[src/rtl/my_pkg.sv]
// Shared MAC-table types, default sizes and the one-hot to binary encoder
// used by the learn side and the lookup side.
package my_pkg;

    localparam int PARAM_1 = 5;
    localparam int PARAM_2 = 32;
    localparam int PARAM_4 = 10000;
    localparam int AGE_W   = $clog2(PARAM_4);

    typedef logic [7:0] my_type;
    typedef my_type [PARAM_2-1:0] T_MAC_TABLE;

    typedef enum logic [1:0] {LEARN_NEW, LEARN_REFRESH, LEARN_FULL} learn_status_t;
    typedef enum logic [1:0] {ST_IDLE, ST_CMP, ST_RESP, ST_SWEEP} learn_state_t;

    // ORing the indices of all set bits gives the position when at most one bit is set.
    function automatic logic [PARAM_1-1:0] one_hot_to_binary(input logic [PARAM_2-1:0] oh);
        logic [PARAM_1-1:0] bin;
        bin = '0;
        for (int i = 0; i < PARAM_2; i++) begin
            if (oh[i]) begin
                bin = bin | PARAM_1'(i);
            end
        end
        return bin;
    endfunction

endpackage

[src/rtl/mac_age_timer.sv]
// Free-running aging period counter; o_wrap is high for the one cycle in
// which the counter sits at PERIOD-1 and is about to return to zero.
module mac_age_timer
    import my_pkg::*;
#(
    parameter int PERIOD = PARAM_4,
    parameter int CNT_W  = AGE_W
) (
    input  logic clk,
    input  logic rst_n,
    output logic o_wrap
);

    logic [CNT_W-1:0] r_cnt;
    logic             w_at_end;

    assign w_at_end = (r_cnt == CNT_W'(PERIOD - 1));
    assign o_wrap   = w_at_end;

    always_ff @(posedge clk or negedge rst_n) begin
        if (!rst_n) begin
            r_cnt <= '0;
        end else if (w_at_end) begin
            r_cnt <= '0;
        end else begin
            r_cnt <= r_cnt + CNT_W'(1);
        end
    end

endmodule

[src/rtl/mac_table_learn.sv]
// Owner of the shared MAC table: learns/refreshes keys, allocates the lowest
// free slot, and periodically ages out entries not refreshed since the last sweep.
module mac_table_learn
    import my_pkg::*;
#(
    parameter int N_ENTRIES  = PARAM_2,
    parameter int IDX_W      = PARAM_1,
    parameter int AGE_PERIOD = PARAM_4
) (
    input  logic                    clk,
    input  logic                    rst_n,
    input  logic                    req_valid,
    output logic                    req_ready,
    input  my_type                  req_key,
    output logic                    resp_valid,
    output logic [IDX_W-1:0]        resp_idx,
    output learn_status_t           resp_status,
    input  logic                    clear,
    output my_type [N_ENTRIES-1:0]  tbl_o,
    output logic [N_ENTRIES-1:0]    tbl_valid_o
);

    localparam int AGE_CW = (AGE_PERIOD > 1) ? $clog2(AGE_PERIOD) : 1;

    learn_state_t           r_state;
    learn_state_t           w_next_state;
    my_type                 r_key;
    my_type [N_ENTRIES-1:0] r_tbl;
    logic [N_ENTRIES-1:0]   r_valid;
    logic [N_ENTRIES-1:0]   r_hit;
    logic                   r_sweep_pend;
    logic [IDX_W-1:0]       r_resp_idx;
    learn_status_t          r_resp_status;

    logic [N_ENTRIES-1:0]   w_match;
    logic [N_ENTRIES-1:0]   w_free;
    logic [N_ENTRIES-1:0]   w_free_low;
    logic                   w_any_match;
    logic                   w_any_free;
    logic                   w_accept;
    logic                   w_wrap;
    logic [IDX_W-1:0]       w_match_idx;
    logic [IDX_W-1:0]       w_free_idx;

    mac_age_timer #(
        .PERIOD (AGE_PERIOD),
        .CNT_W  (AGE_CW)
    ) u_age_timer (
        .clk    (clk),
        .rst_n  (rst_n),
        .o_wrap (w_wrap)
    );

    assign req_ready   = (r_state == ST_IDLE) && !r_sweep_pend && !clear;
    assign w_accept    = req_valid && req_ready;
    assign resp_valid  = (r_state == ST_RESP);
    assign resp_idx    = r_resp_idx;
    assign resp_status = r_resp_status;
    assign tbl_o       = r_tbl;
    assign tbl_valid_o = r_valid;

    // A key is only ever written into a free slot after a miss, so w_match stays one-hot.
    always_comb begin
        w_match = '0;
        for (int i = 0; i < N_ENTRIES; i++) begin
            w_match[i] = r_valid[i] && (r_tbl[i] == r_key);
        end
    end

    assign w_free      = ~r_valid;
    assign w_free_low  = w_free & (-w_free);
    assign w_any_match = |w_match;
    assign w_any_free  = |w_free;
    assign w_match_idx = IDX_W'(one_hot_to_binary(PARAM_2'(w_match)));
    assign w_free_idx  = IDX_W'(one_hot_to_binary(PARAM_2'(w_free_low)));

    always_comb begin
        w_next_state = r_state;
        case (r_state)
            ST_IDLE: begin
                if (r_sweep_pend) begin
                    w_next_state = ST_SWEEP;
                end else if (w_accept) begin
                    w_next_state = ST_CMP;
                end
            end
            ST_CMP:   w_next_state = ST_RESP;
            ST_RESP:  w_next_state = ST_IDLE;
            ST_SWEEP: w_next_state = ST_IDLE;
            default:  w_next_state = ST_IDLE;
        endcase
        if (clear) begin
            w_next_state = ST_IDLE;
        end
    end

    always_ff @(posedge clk or negedge rst_n) begin
        if (!rst_n) begin
            r_state <= ST_IDLE;
        end else begin
            r_state <= w_next_state;
        end
    end

    // clear aborts an in-flight compare, so no table or response update happens under it.
    always_ff @(posedge clk or negedge rst_n) begin
        if (!rst_n) begin
            r_key         <= '0;
            r_tbl         <= '0;
            r_valid       <= '0;
            r_hit         <= '0;
            r_sweep_pend  <= 1'b0;
            r_resp_idx    <= '0;
            r_resp_status <= LEARN_NEW;
        end else begin
            if (w_accept) begin
                r_key <= req_key;
            end
            if (clear) begin
                r_valid      <= '0;
                r_hit        <= '0;
                r_sweep_pend <= 1'b0;
            end else begin
                if (w_wrap) begin
                    r_sweep_pend <= 1'b1;
                end else if (r_state == ST_SWEEP) begin
                    r_sweep_pend <= 1'b0;
                end
                if (r_state == ST_SWEEP) begin
                    r_valid <= r_valid & r_hit;
                    r_hit   <= '0;
                end else if (r_state == ST_CMP) begin
                    if (w_any_match) begin
                        r_hit[w_match_idx] <= 1'b1;
                        r_resp_idx         <= w_match_idx;
                        r_resp_status      <= LEARN_REFRESH;
                    end else if (w_any_free) begin
                        r_tbl[w_free_idx]   <= r_key;
                        r_valid[w_free_idx] <= 1'b1;
                        r_hit[w_free_idx]   <= 1'b1;
                        r_resp_idx          <= w_free_idx;
                        r_resp_status       <= LEARN_NEW;
                    end else begin
                        r_resp_idx    <= '0;
                        r_resp_status <= LEARN_FULL;
                    end
                end
            end
        end
    end

endmodule
[config.mk]
export PLATFORM = asap7
export DESIGN_NAME = mac_table_learn
export DESIGN_NICKNAME = d
export VERILOG_FILES = /design/src/rtl/my_pkg.sv /design/src/rtl/mac_age_timer.sv /design/src/rtl/mac_table_learn.sv
export SDC_FILE = /design/constraint.sdc
export NUM_CORES = 1
export LEC_CHECK = 0
export BUFFER_PORTS_ARGS = -buffer_cell BUFx2_ASAP7_75t_R
export CAP_MARGIN = 20
export CELL_PAD_IN_SITES_DETAIL_PLACEMENT = 0
export CELL_PAD_IN_SITES_GLOBAL_PLACEMENT = 1
export CORE_UTILIZATION = 51
export CORNER = BC
export CTS_CLUSTER_DIAMETER = 25
export CTS_CLUSTER_SIZE = 40
export DETAILED_ROUTE_END_ITERATION = 16
export GPL_ROUTABILITY_DRIVEN = 0
export HOLD_SLACK_MARGIN = 10.0
export PLACE_DENSITY = 0.92
export SYNTH_ARGS = -nofsm -noshare
export SYNTH_HDL_FRONTEND = slang
export SYNTH_SLANG_ARGS = --single-unit
[constraint.sdc]
# times in ps, capacitances in fF
create_clock -name clk -period 1038 [get_ports clk]
set_input_delay 207.6 -clock clk [delete_from_list [all_inputs] [get_ports clk]]
set_output_delay 207.6 -clock clk [all_outputs]
set_load 0.5 [all_outputs]
# == Word-level counts from Yosys, hierarchy flattened ==
# Cells that the tools add are included.
# classes
add_sub_neg,2
n_mul,0
div_mod_pow,0
order_cmp,4
eq_ne,38
shift,0
mux,91
bitwise,9
reduce_logical,51
# op_table
cell,count
2-to-1 mux 32 bit,10
bitwise mux 256 bit,1
equality test 8 bit,32
2-to-1 mux 5 bit,34
OR 32 bit,3
bitwise AND 32 bit,2
2-to-1 mux 4 bit,16
OR reduction 32 bit,2
demux 8 bit (select 5 bit),1
logical AND 1 bit,37
negator 32 bit,1
NOT 32 bit,1
2-to-1 mux 3 bit,8
2-to-1 mux 2 bit,9
adder 14 x 1 -> 14 bit (second input constant),1
equality test 14 bit (second input constant),1
2-to-1 mux 14 bit,1
< comparator 5 x 6 -> 1 bit (second input constant),2
demux 1 bit (select 5 bit),2
>= comparator 5 x 1 -> 1 bit (second input constant),2
nonzero test 3 bit,3
2-to-1 mux 8 bit,1
2-to-1 mux 1 bit,7
one-hot mux 2 bit (3 select lines),1
12 further kinds,17
# word_totals
register_bits,352
latch_bits,0
ram_bits,0
mem_bits_ro,0
inputBits,12
output_inout_bits,297
elab_cells,235
n_memories,0

# == Logic depth before layout (Yosys ltp) ==
# Gate-level depths: netlist of run 1.
# logic_depth
depth_word,44
depth_mapped,15
mapped_depth_nobuf,9

# == By module ==
# From an unflattened synthesis of run 1, not the netlist that was laid out.
# unflattened
cells_unflattened,2182
area_unflattened_um2,311.735
# by_module_without_submodules
mod,instances,cells_per_inst,area_per_inst_um2,seq_area_each_um2
mac_table_learn,1,2124,301.514,128.129
mac_age_timer,1,58,10.221,5.307

# == Worst setup path after synthesis of run 1 ==
# No wires, ideal clock.
# synth_path
path_kind,input to output
startpoint,in clear
endpoint,out req_ready
arrival_ps,299.2
setup_slack_ps,531.2
path_stages,6
n_path_buf,2
path_cell_list,BUFx2 INVx1 NAND2x1 INVx1 AND3x1 BUFx2
# synth_via
elab_chain_cells,2
# synth_rtl
item,line,source
start: declaration,mac_table_learn.sv:18,"input logic clear,"
logical NOT 1 bit,mac_table_learn.sv:54,assign req_ready = (r_state == ST_IDLE) && !r_sweep_pend && !clear;
logical AND 1 bit,mac_table_learn.sv:54,
end: declaration,mac_table_learn.sv:13,"output logic req_ready,"
# Every way passes these cells.

# == Worst setup path after layout of run 1 ==
# layout_path
startpoint,reg r_key[1]
endpoint,"reg r_tbl, in the netlist tbl_o[43]"
# layout_via
elab_chain_cells,5
word_cells_on_any_way,67
# layout_rtl
item,line,source
start: declaration,mac_table_learn.sv:27,my_type r_key;
start signal: assignment,mac_table_learn.sv:117,r_key <= req_key;
equality test 8 bit,mac_table_learn.sv:66,w_match[i] = r_valid[i] && (r_tbl[i] == r_key);
logical AND 1 bit,mac_table_learn.sv:66,
OR reduction 32 bit *,mac_table_learn.sv:72,assign w_any_match = |w_match;
NOT 1 bit (no line) *,--,
AND reduction 5 bit (no line) *,--,
end signal: indexed assignment,mac_table_learn.sv:138,r_tbl[w_free_idx] <= r_key;
end: declaration,mac_table_learn.sv:28,my_type [N_ENTRIES-1:0] r_tbl;
# Mark *: on every way between the ends. The rest lies on a longest branch, timed or not.
# A chain may end at the register's enable or synchronous reset.

==> results of run 1 <==
routing by layer:
metal  GRT usage (%)  vias to the layer above
M3              31.5                     2570
M6                 0                        2
M5              2.65                        8
M7             0.110                        -
M2              35.4                    13400
M4              5.00                      312
M1                 -                     7992
area by class of cell:
type	count	area share, %
clock inverter	1	0.0922
tie	352	4.43
inverter	335	4.22
clock buffer	13	1.07
timing repair buffer	327	7.00
multi-input combinational	1341	43.3
sequential	352	38.4
tap	182	1.53
power by group:
part / internal (mW) / total, mW / leakage [nW] / switching (mW)
clock network: 0.103 / 0.267 / 3.81 / 0.164
registers: 0.365 / 0.391 / 38.3 / 0.0255
logic: 0.173 / 0.339 / 157 / 0.166
critical path: stages (launching register included):
cell and delay, ps:
DFFASRHQNx1 116, BUFx3 50, INVx2 58, AO21x1 30, OR5x1 37, OAI21x1 15, OR3x1 19, OR3x2 34
NOR3x2 53, BUFx6f 38, NAND2x1 74, OA21x2 27
path summary, 6_finish.rpt:
path	from	to	slack, ps	depth (start not counted)
max	r_key[1]	tbl_o[43]	355	11
min	u_age_timer.r_cnt[0]	u_age_timer.r_cnt[0]	39	0
max reg2reg	r_key[1]	tbl_o[43]	355	11
min reg2reg	u_age_timer.r_cnt[0]	u_age_timer.r_cnt[0]	39	0
max in group asynchronous	rst_n	tbl_o[64]	679	3
min in group asynchronous	rst_n	u_age_timer.r_cnt[3]	145	1
cell families (layout without fill, tap and decap cells):
logic type	Yosys count	after routing
xor+xnor	237	237
other cells	1	352
simple gates	448	448
flops	352	352
compound gates	656	656
buf+inv	485	676
per-stage QoR:
step	hold WS (ps)	utilization, %	setup slack (ps)	total power, mW
floorplan	37.2	-	531	0.665
global placement	38.3	56.8	430	0.732
detailed placement	38.4	56.8	421	0.735
CTS	38.5	57.5	417	0.990
global route	39.2	57.5	382	1.02
finish	38.8	57.5	355	0.997
cells in the final DEF, fill, tap and decap left out, types with 23 or more instances in the layout:
cell	instances
AOI21x1	71
NAND2x1	38
XOR2x2	178
NOR2x1	47
DFFASRHQNx1	352
TIEHIx1	352
BUFx2	307
AND4x1	26
AND3x1	23
AO21x1	173
OR4x1	67
OA21x2	307
OR2x2	28
XNOR2x2	59
OR3x1	143
INVx1	333
flip-flops by register name, summed over array words and instances, names as in the netlist:
name               cells
r_hit                 32
r_key                  8
r_state                2
r_sweep_pend           1
resp_idx               5
resp_status            2
tbl_o                256
tbl_valid_o           32
u_age_timer.r_cnt     14
==> summary.txt, run 1 <==
Timing
  • RSZ-0062 raised after global routing: no
  • Tmin final: 683 ps
  • Pins Over Slew Limit: 109
  • Fin crit share: 65.8%
  • Worst Tran Pin Value: 363 ps
  • Peak Freq: 1460 MHz
  • Relative slew slack: -13.4%
  • Final Hold Viols: 0
  • Final setup fails: 0
  • TNS Setup: 0 ps
  • Skew final: 13.5 ps

Route
  • M3 WL post-DR: 4540 um
  • Total Wirelength: 9280 um
  • DR pass1 iterations: 4
  • DR WL/cell: 3.20 um
  • Post-route ant nets: 0
  • M2 Routed Length: 2850 um
  • DR vias: 24300
  • DRC errors left: 0
  • DRT iter0 DRCs: 640
  • M4 Wirelength: 1590 um
  • Drt via density: 8.35
  • Max layer used: M7

Pwr
  • Pwr dens: 2870 mW/mm^2
  • Maximum VDD drop: 0.00183 V
  • Leakage: 199 nW

Worst setup path
  • Required time of the critical path: 1092 ps
  • Critical setup path kind: register to register
  • CP arrival: 737 ps
  • Crit start category: register
  • CP max FO: 92
  • Type of destination of the critical path: register

Final layout
  • Finished Layout Cells: 2903
  • # diodes: 0
  • Share of cells above drive strength 1: 36.4%
  • Post-Layout Inst Area: 348 sq um
  • Fill cells: 3221
  • Post-layout net count: 2733
  • Synthesis-to-finish area growth: 11.9%
  • Area occupied by multi-input gates: 151 sq um
  • Sequential cell area: 133 sq um

Worst hold path
  • Min-Delay Path Class: register to register

Synthesis
  • Post-Synthesis Cell Area: 311 sq um
  • Mean post-synth cell area: 0.143 sq um
  • Mapped Cells: 2179
  • XOR/XNOR Fraction of Synth Area: 12.2%
  • Commonest cells in the netlist: 352 x DFFASRHQNx1, 333 x INVx1, 307 x OA21x2, 178 x XOR2x2, 173 x AO21x1
  • Flops & latches, synth: 352
  • Sequential share of the synthesized area: 42.9%
  • Synth cell types: 47
  • Synth area leader: DFFASRHQNx1
  • Most numerous cell in the Yosys netlist: DFFASRHQNx1
  • Synth top area cells: DFFASRHQNx1 43%, OA21x2 10%, XOR2x2 9.2%
  • Post-synthesis simple-gate area fraction: 13.9%
  • Yosys Warn Count: 1
  • Share of the synthesized area in the top cell type: 42.9%
  • Main synth FF type: DFFASRHQNx1
  • Adder-cell share of the synthesized area: 0%
  • Main combinational cell family by area after synthesis: compound AO/OA/AOI/OAI gates
  • Post-synthesis async set-or-reset flop share: 100%
  • Complex-gate fraction of the synthesized area: 22.3%

Floorplan
  • Row cnt: 91
  • Boundary Pins: 309
  • Core area: 605 sq um
  • Initial Util: 51.4%
  • Die Y: 26.7 um
  • Full die area: 712 sq um
  • Die width: 26.7 um

Clock tree
  • Clk slew on worst S/H paths: 23 ps
  • CTS Hold Bufs: 0
  • Cts bufs inserted: 12
  • Clock sinks: 352
  • Clk buf depth: 3
  • CTS tree: built
  • Post-CTS resize count: 0
  • Clock Latency Late Sink: 72 ps
  • Clk root buf: BUFx8
  • H-Tree Depth: 1
  • Buffer count from post-CTS setup fixing: 0

Global routing
  • Global-route wire length before repair: 13300 um
  • Total track usage: 15.2%
  • Vias in the first global route: 21100
  • Grt total ovfl: 0
  • Pin count of the biggest net entering global routing: 117

Outcome
  • Violated checks: max-slew violations
  • Status: complete, but fails checks

Run
  • Max_cap viols: 0

Placement
  • Placed Instances: 2889
  • DP HPWL: 6720 um
  • Dpl cell area: 344 sq um
  • Port-buffer cells: 308
No activity file was read; power rests on OpenSTA's default activity.
==> run 2, diff against run 1 <==
Settings changed: CORE_UTILIZATION 51 to 48, PLACE_DENSITY 0.92 to 0.88.
Clock period 1038 ps to 702 ps, I/O delays scaled along.
==> run 2 against run 1 <==
Net effect:
- the flow now finishes without violations
- global-route usage is 0.64 points lower
- wire length grew 2.5%
- critical path depth stayed put
- die area rose by 5.8%
- final cell count increased by 2.2%
- register-to-register slack worse by 250 ps
- largest cell class unchanged
==> summary.txt, run 2 (same netlist as run 1, synthesis figures left out) <==
Global routing
  • Global-route wire length before repair: 13500 um
  • Pin count of the biggest net entering global routing: 137
  • Vias in the first global route: 20900
  • Grt total ovfl: 0
  • Total track usage: 14.6%

Clock tree
  • Clk root buf: BUFx8
  • CTS tree: built
  • Clk slew on worst S/H paths: 30 ps
  • Clk buf depth: 3
  • Cts bufs inserted: 12
  • Clock Latency Late Sink: 73 ps
  • Buffer count from post-CTS setup fixing: 0
  • Post-CTS resize count: 0
  • Clock sinks: 352
  • H-Tree Depth: 1
  • CTS Hold Bufs: 0

Timing
  • Final setup fails: 0
  • Fin crit share: 85.1%
  • Worst Setup Slack, final: 104 ps
  • RSZ-0062 raised after global routing: no
  • Tmin final: 598 ps
  • Relative slew slack: 5.87%
  • Final Hold Viols: 0
  • TNS Setup: 0 ps
  • Pins Over Slew Limit: 0
  • Worst Tran Pin Value: 301 ps
  • Peak Freq: 1670 MHz
  • Skew final: 12.4 ps

Route
  • M3 WL post-DR: 4610 um
  • DRT iter0 DRCs: 690
  • DR pass1 iterations: 6
  • M4 Wirelength: 1650 um
  • DRC errors left: 0
  • Total Wirelength: 9520 um
  • DR WL/cell: 3.21 um
  • Drt via density: 8.25
  • DR vias: 24500
  • Post-route ant nets: 0
  • M2 Routed Length: 2960 um

Floorplan
  • Full die area: 753 sq um
  • Die width: 27.4 um
  • Core area: 637 sq um
  • Boundary Pins: 309
  • Row cnt: 93
  • Initial Util: 48.8%
  • Die Y: 27.4 um

Worst setup path
  • CP arrival: 650 ps
  • Critical setup path kind: register to register
  • CP max FO: 72
  • Crit start category: register
  • Required time of the critical path: 755 ps
  • Type of destination of the critical path: register

Pwr
  • Sequential Power Share: 39.1%
  • Maximum VDD drop: 0.00259 V
  • Logic pwr share: 34.2%
  • Sw power: 527 uW
  • Clock group share of total power: 26.7%
  • Cell Int Power: 949 uW
  • Leakage: 201 nW
  • Pwr dens: 4210 mW/mm^2
  • Sw Ratio: 35.7%

Final layout
  • Share of cells above drive strength 1: 36.7%
  • Finished Layout Cells: 2966
  • Max reg flops: 256
  • # diodes: 0
  • Fill cells: 3322
  • Post-Layout Inst Area: 351 sq um
  • Synthesis-to-finish area growth: 12.9%
  • Commonest non-fill, non-tap cells in the layout: 352 x DFFASRHQNx1, 352 x TIEHIx1, 333 x INVx1
  • Finished Core Util: 55.1%
  • Post-layout net count: 2745

Worst hold path
  • Min-Delay Path Class: register to register

Placement
  • Dpl cell area: 347 sq um
  • Port-buffer cells: 308
  • Placed Instances: 2951
  • DP HPWL: 7060 um
  • Pre-CTS WS: 159 ps

Run
  • Max_cap viols: 0

Outcome
  • Status: finished, final reports clean
## run 2: final timing paths
kind / startpoint / to / slack [ps] / cells after the start
min reg2reg: r_hit[21] / r_hit[21] / 38 / 1
max reg2reg: r_key[6] / tbl_o[12] / 104 / 11
max in group asynchronous: rst_n / tbl_o[13] / 409 / 2
min in group asynchronous: rst_n / tbl_o[172] / 75 / 1
max: r_key[6] / tbl_o[12] / 104 / 11
min: r_hit[21] / r_hit[21] / 38 / 1
## run 2: power groups by stage
stage          Combinational (mW)  Clock (mW)  Sequential (mW)
6_report                    0.505       0.394            0.578
5_1_grt                     0.520       0.407            0.579
4_1_cts                     0.500       0.390            0.577
3_5_place_dp                0.498           0            0.593
3_3_place_gp                0.495           0            0.592
2_1_floorplan               0.407           0            0.576
## run 2: per-stage QoR
step,power (mW),hold WS [ps]
2_1_floorplan,0.983,37.2
3_3_place_gp,1.09,38.2
3_5_place_dp,1.09,38.7
4_1_cts,1.47,38.7
5_1_grt,1.51,39.7
6_report,1.48,38.4
## run 2: layout make-up
cell class	count	area (sq um)	share of cell area (%)
inverters	335	14.7	4.19
well taps	233	6.79	1.94
clock buffers	13	3.73	1.06
tie cells	352	15.4	4.39
clock inverters	1	0.321	0.0914
multi-input cells	1341	151	42.9
repair buffers	339	26.0	7.40
flip-flops and latches	352	133	38.0
## run 2: worst max-delay path, cell delays in order, from the launching register on
cell and delay, ps:
DFFASRHQNx1 95, BUFx3 47, XOR2x2 43, OR3x1 11, OR4x1 24, OAI21x1 20
OR4x1 42, OR3x2 41, OR3x4 65, BUFx16f 42, NOR2x2 28, OA21x2 22
## run 2: layer usage
metal	up-vias	global-route usage, %	share of wire, %
M7	-	0	0
M6	0	0	0.15
M5	12	2.66	3.0
M4	314	5.13	17
M3	2626	30.0	48
M2	13500	33.7	31
M1	8016	-	-
==> run 3, diff against run 2 <==
Settings changed: CORE_ASPECT_RATIO from default to 2, RECOVER_POWER from default to 100.
==> run 3 against run 2 <==
Net effect:
- the run now ends with max-slew violations unresolved
- sequential share of layout area is essentially flat
- hold slack gained 0.38 ps
- die area grew 0.82%
- sequential cell count is the same
- utilization shrank 0.60 points
- via count shrank 0.60%
- combinational power is essentially flat
- first-iteration DRC count shrank 23%
- critical path depth is the same
- sequential power shrank 1%
==> summary.txt, run 3 (same netlist as run 1, synthesis figures left out) <==
Clock tree
  • Clock Latency Late Sink: 69 ps
  • CTS tree: built
  • Post-CTS resize count: 0
  • Cts bufs inserted: 12
  • Clk buf depth: 3
  • Clk root buf: BUFx8
  • Buffer count from post-CTS setup fixing: 0
  • Clk slew on worst S/H paths: 21 ps
  • CTS Hold Bufs: 0
  • Clock sinks: 352
  • H-Tree Depth: 1

Worst setup path
  • Max incr delay on CP: 87 ps
  • R2R setup slack: 83 ps
  • Worst r2r src: r_key[6]
  • Critical setup path kind: register to register
  • Crit path max-delay family: simple AND/OR/NAND/NOR gates
  • Crit path max-delay cell type: DFFASRHQNx1
  • Crit start category: register
  • Reg2Reg Depth: 11
  • Required time of the critical path: 753 ps
  • Critical path, cell by cell: BUFx2, XOR2x2, OR4x1, OR4x1, OAI21x1, OR3x1, OR3x1, NOR3x2, BUFx2, NAND2x1, OA21x2
  • Type of destination of the critical path: register
  • CP max FO: 34
  • CP arrival: 671 ps
  • Reg-to-reg endpoint: tbl_o[26]
  • Bufs and invs on worst path: 2

Route
  • DRC errors left: 0
  • DR vias: 24300
  • Post-route ant nets: 0
  • DR pass1 iterations: 4
  • DRT iter0 DRCs: 531
  • DR WL/cell: 3.12 um
  • Drt via density: 8.11
  • Total Wirelength: 9350 um

Floorplan
  • Initial Util: 48.3%
  • Row cnt: 133
  • Full die area: 760 sq um
  • Die width: 20.0 um
  • Die Y: 38.0 um
  • Core area: 644 sq um
  • Boundary Pins: 309

Worst hold path
  • Min-Delay Path Class: register to register
  • Worst hold path endpoint: r_hit[23]
  • HP Start: r_hit[23]
  • Worst hold path depth: 1

Final layout
  • Finished Core Util: 54.5%
  • Area occupied by multi-input gates: 150 sq um
  • Commonest non-fill, non-tap cells in the layout: 352 x DFFASRHQNx1, 352 x TIEHIx1, 333 x INVx1
  • # diodes: 0
  • Synthesis-to-finish area growth: 12.8%
  • Post-layout net count: 2746
  • Share of cells above drive strength 1: 36.2%
  • Max reg flops: 256
  • Finished Layout Cells: 3000
  • Sequential cell area: 133 sq um
  • Post-Layout Inst Area: 351 sq um
  • Fill cells: 3497

Timing
  • Peak Freq: 1610 MHz
  • Worst Tran Pin Value: 326 ps
  • Fin crit share: 88.2%
  • Tmin final: 619 ps
  • Skew final: 10.3 ps
  • Worst Setup Slack, final: 82.7 ps
  • Final Hold Viols: 0
  • RSZ-0062 raised after global routing: no
  • Pins Over Slew Limit: 19
  • Relative slew slack: -1.93%
  • Hold WS: 38.7 ps
  • Final setup fails: 0
  • TNS Setup: 0 ps

Placement
  • DP HPWL: 6920 um
  • Dpl cell area: 348 sq um
  • Port-buffer cells: 308
  • Placed Instances: 2984
  • Pre-CTS WS: 193 ps

Pwr
  • Leakage: 199 nW
  • Clock group share of total power: 26.6%
  • Logic pwr share: 34.4%
  • Cell Int Power: 947 uW
  • Maximum VDD drop: 0.00267 V
  • Sequential Power Share: 39.0%
  • Sw power: 519 uW
  • Final total power: 1.47 mW
  • Sw Ratio: 35.4%
  • Pwr dens: 4180 mW/mm^2

Outcome
  • Violated checks: max-slew violations
  • Status: complete, but fails checks

Run
  • Max_cap viols: 0

Global routing
  • Grt total ovfl: 0
  • Pin count of the biggest net entering global routing: 113
  • Global-route wire length before repair: 13300 um
  • Vias in the first global route: 20400
  • Total track usage: 14.3%
==> run 3: cell count changes in the layout (fill, tap and decap cells not counted), sizes merged <==
cell	previous run	this run
BUF	352	353
==> run 3: how the worst max path moves through the flow <==
stage	startpoint	end	slack (ps)	cells after the start
3_3_place_gp	r_key[6]	tbl_o[146]	198	11
2_1_floorplan	clear	req_ready	330	6
6_report	r_key[6]	tbl_o[26]	83	11
4_1_cts	r_key[6]	tbl_o[147]	187	11
5_1_grt	r_key[6]	tbl_o[76]	85	11
3_5_place_dp	r_key[6]	tbl_o[145]	193	11
==> run 3: area by class of cell <==
cell class                 instances  share of cell area (%)
clock inverter                     1                  0.0915
clock buffer                      13                    1.06
tie                              352                    4.39
tap                              266                    2.21
sequential                       352                    38.0
timing repair buffer             340                    7.26
inverter                         335                    4.19
multi-input combinational       1341                    42.7
==> run 3: worst register-to-register path, stage delays in order, from the launching register on <==
cell,delay (ps)
DFFASRHQNx1,87
BUFx2,74
XOR2x2,57
OR4x1,27
OR4x1,34
OAI21x1,12
OR3x1,25
OR3x1,54
NOR3x2,70
BUFx2,83
NAND2x1,59
OA21x2,25
==> run 3: routing by layer <==
layer  global-route usage (%)  part of all wire, %  vias to the layer above  wire, um
M3                       30.4                   50                     2543      4650
M2                       33.4                   31                    13600      2930
M4                       3.59                   16                      156      1520
M5                       2.36                  2.6                        2       244
M7                          0                    0                        -         0
M6                          0                    0                        0         0
M1                          -                    -                     8018         -
==> run 3: power groups by stage <==
stage | combinational [mW] | sequential (mW) | clock (mW)
6_report | 0.505 | 0.572 | 0.390
5_1_grt | 0.520 | 0.574 | 0.404
4_1_cts | 0.502 | 0.572 | 0.389
3_5_place_dp | 0.500 | 0.588 | 0
3_3_place_gp | 0.498 | 0.587 | 0
2_1_floorplan | 0.407 | 0.576 | 0
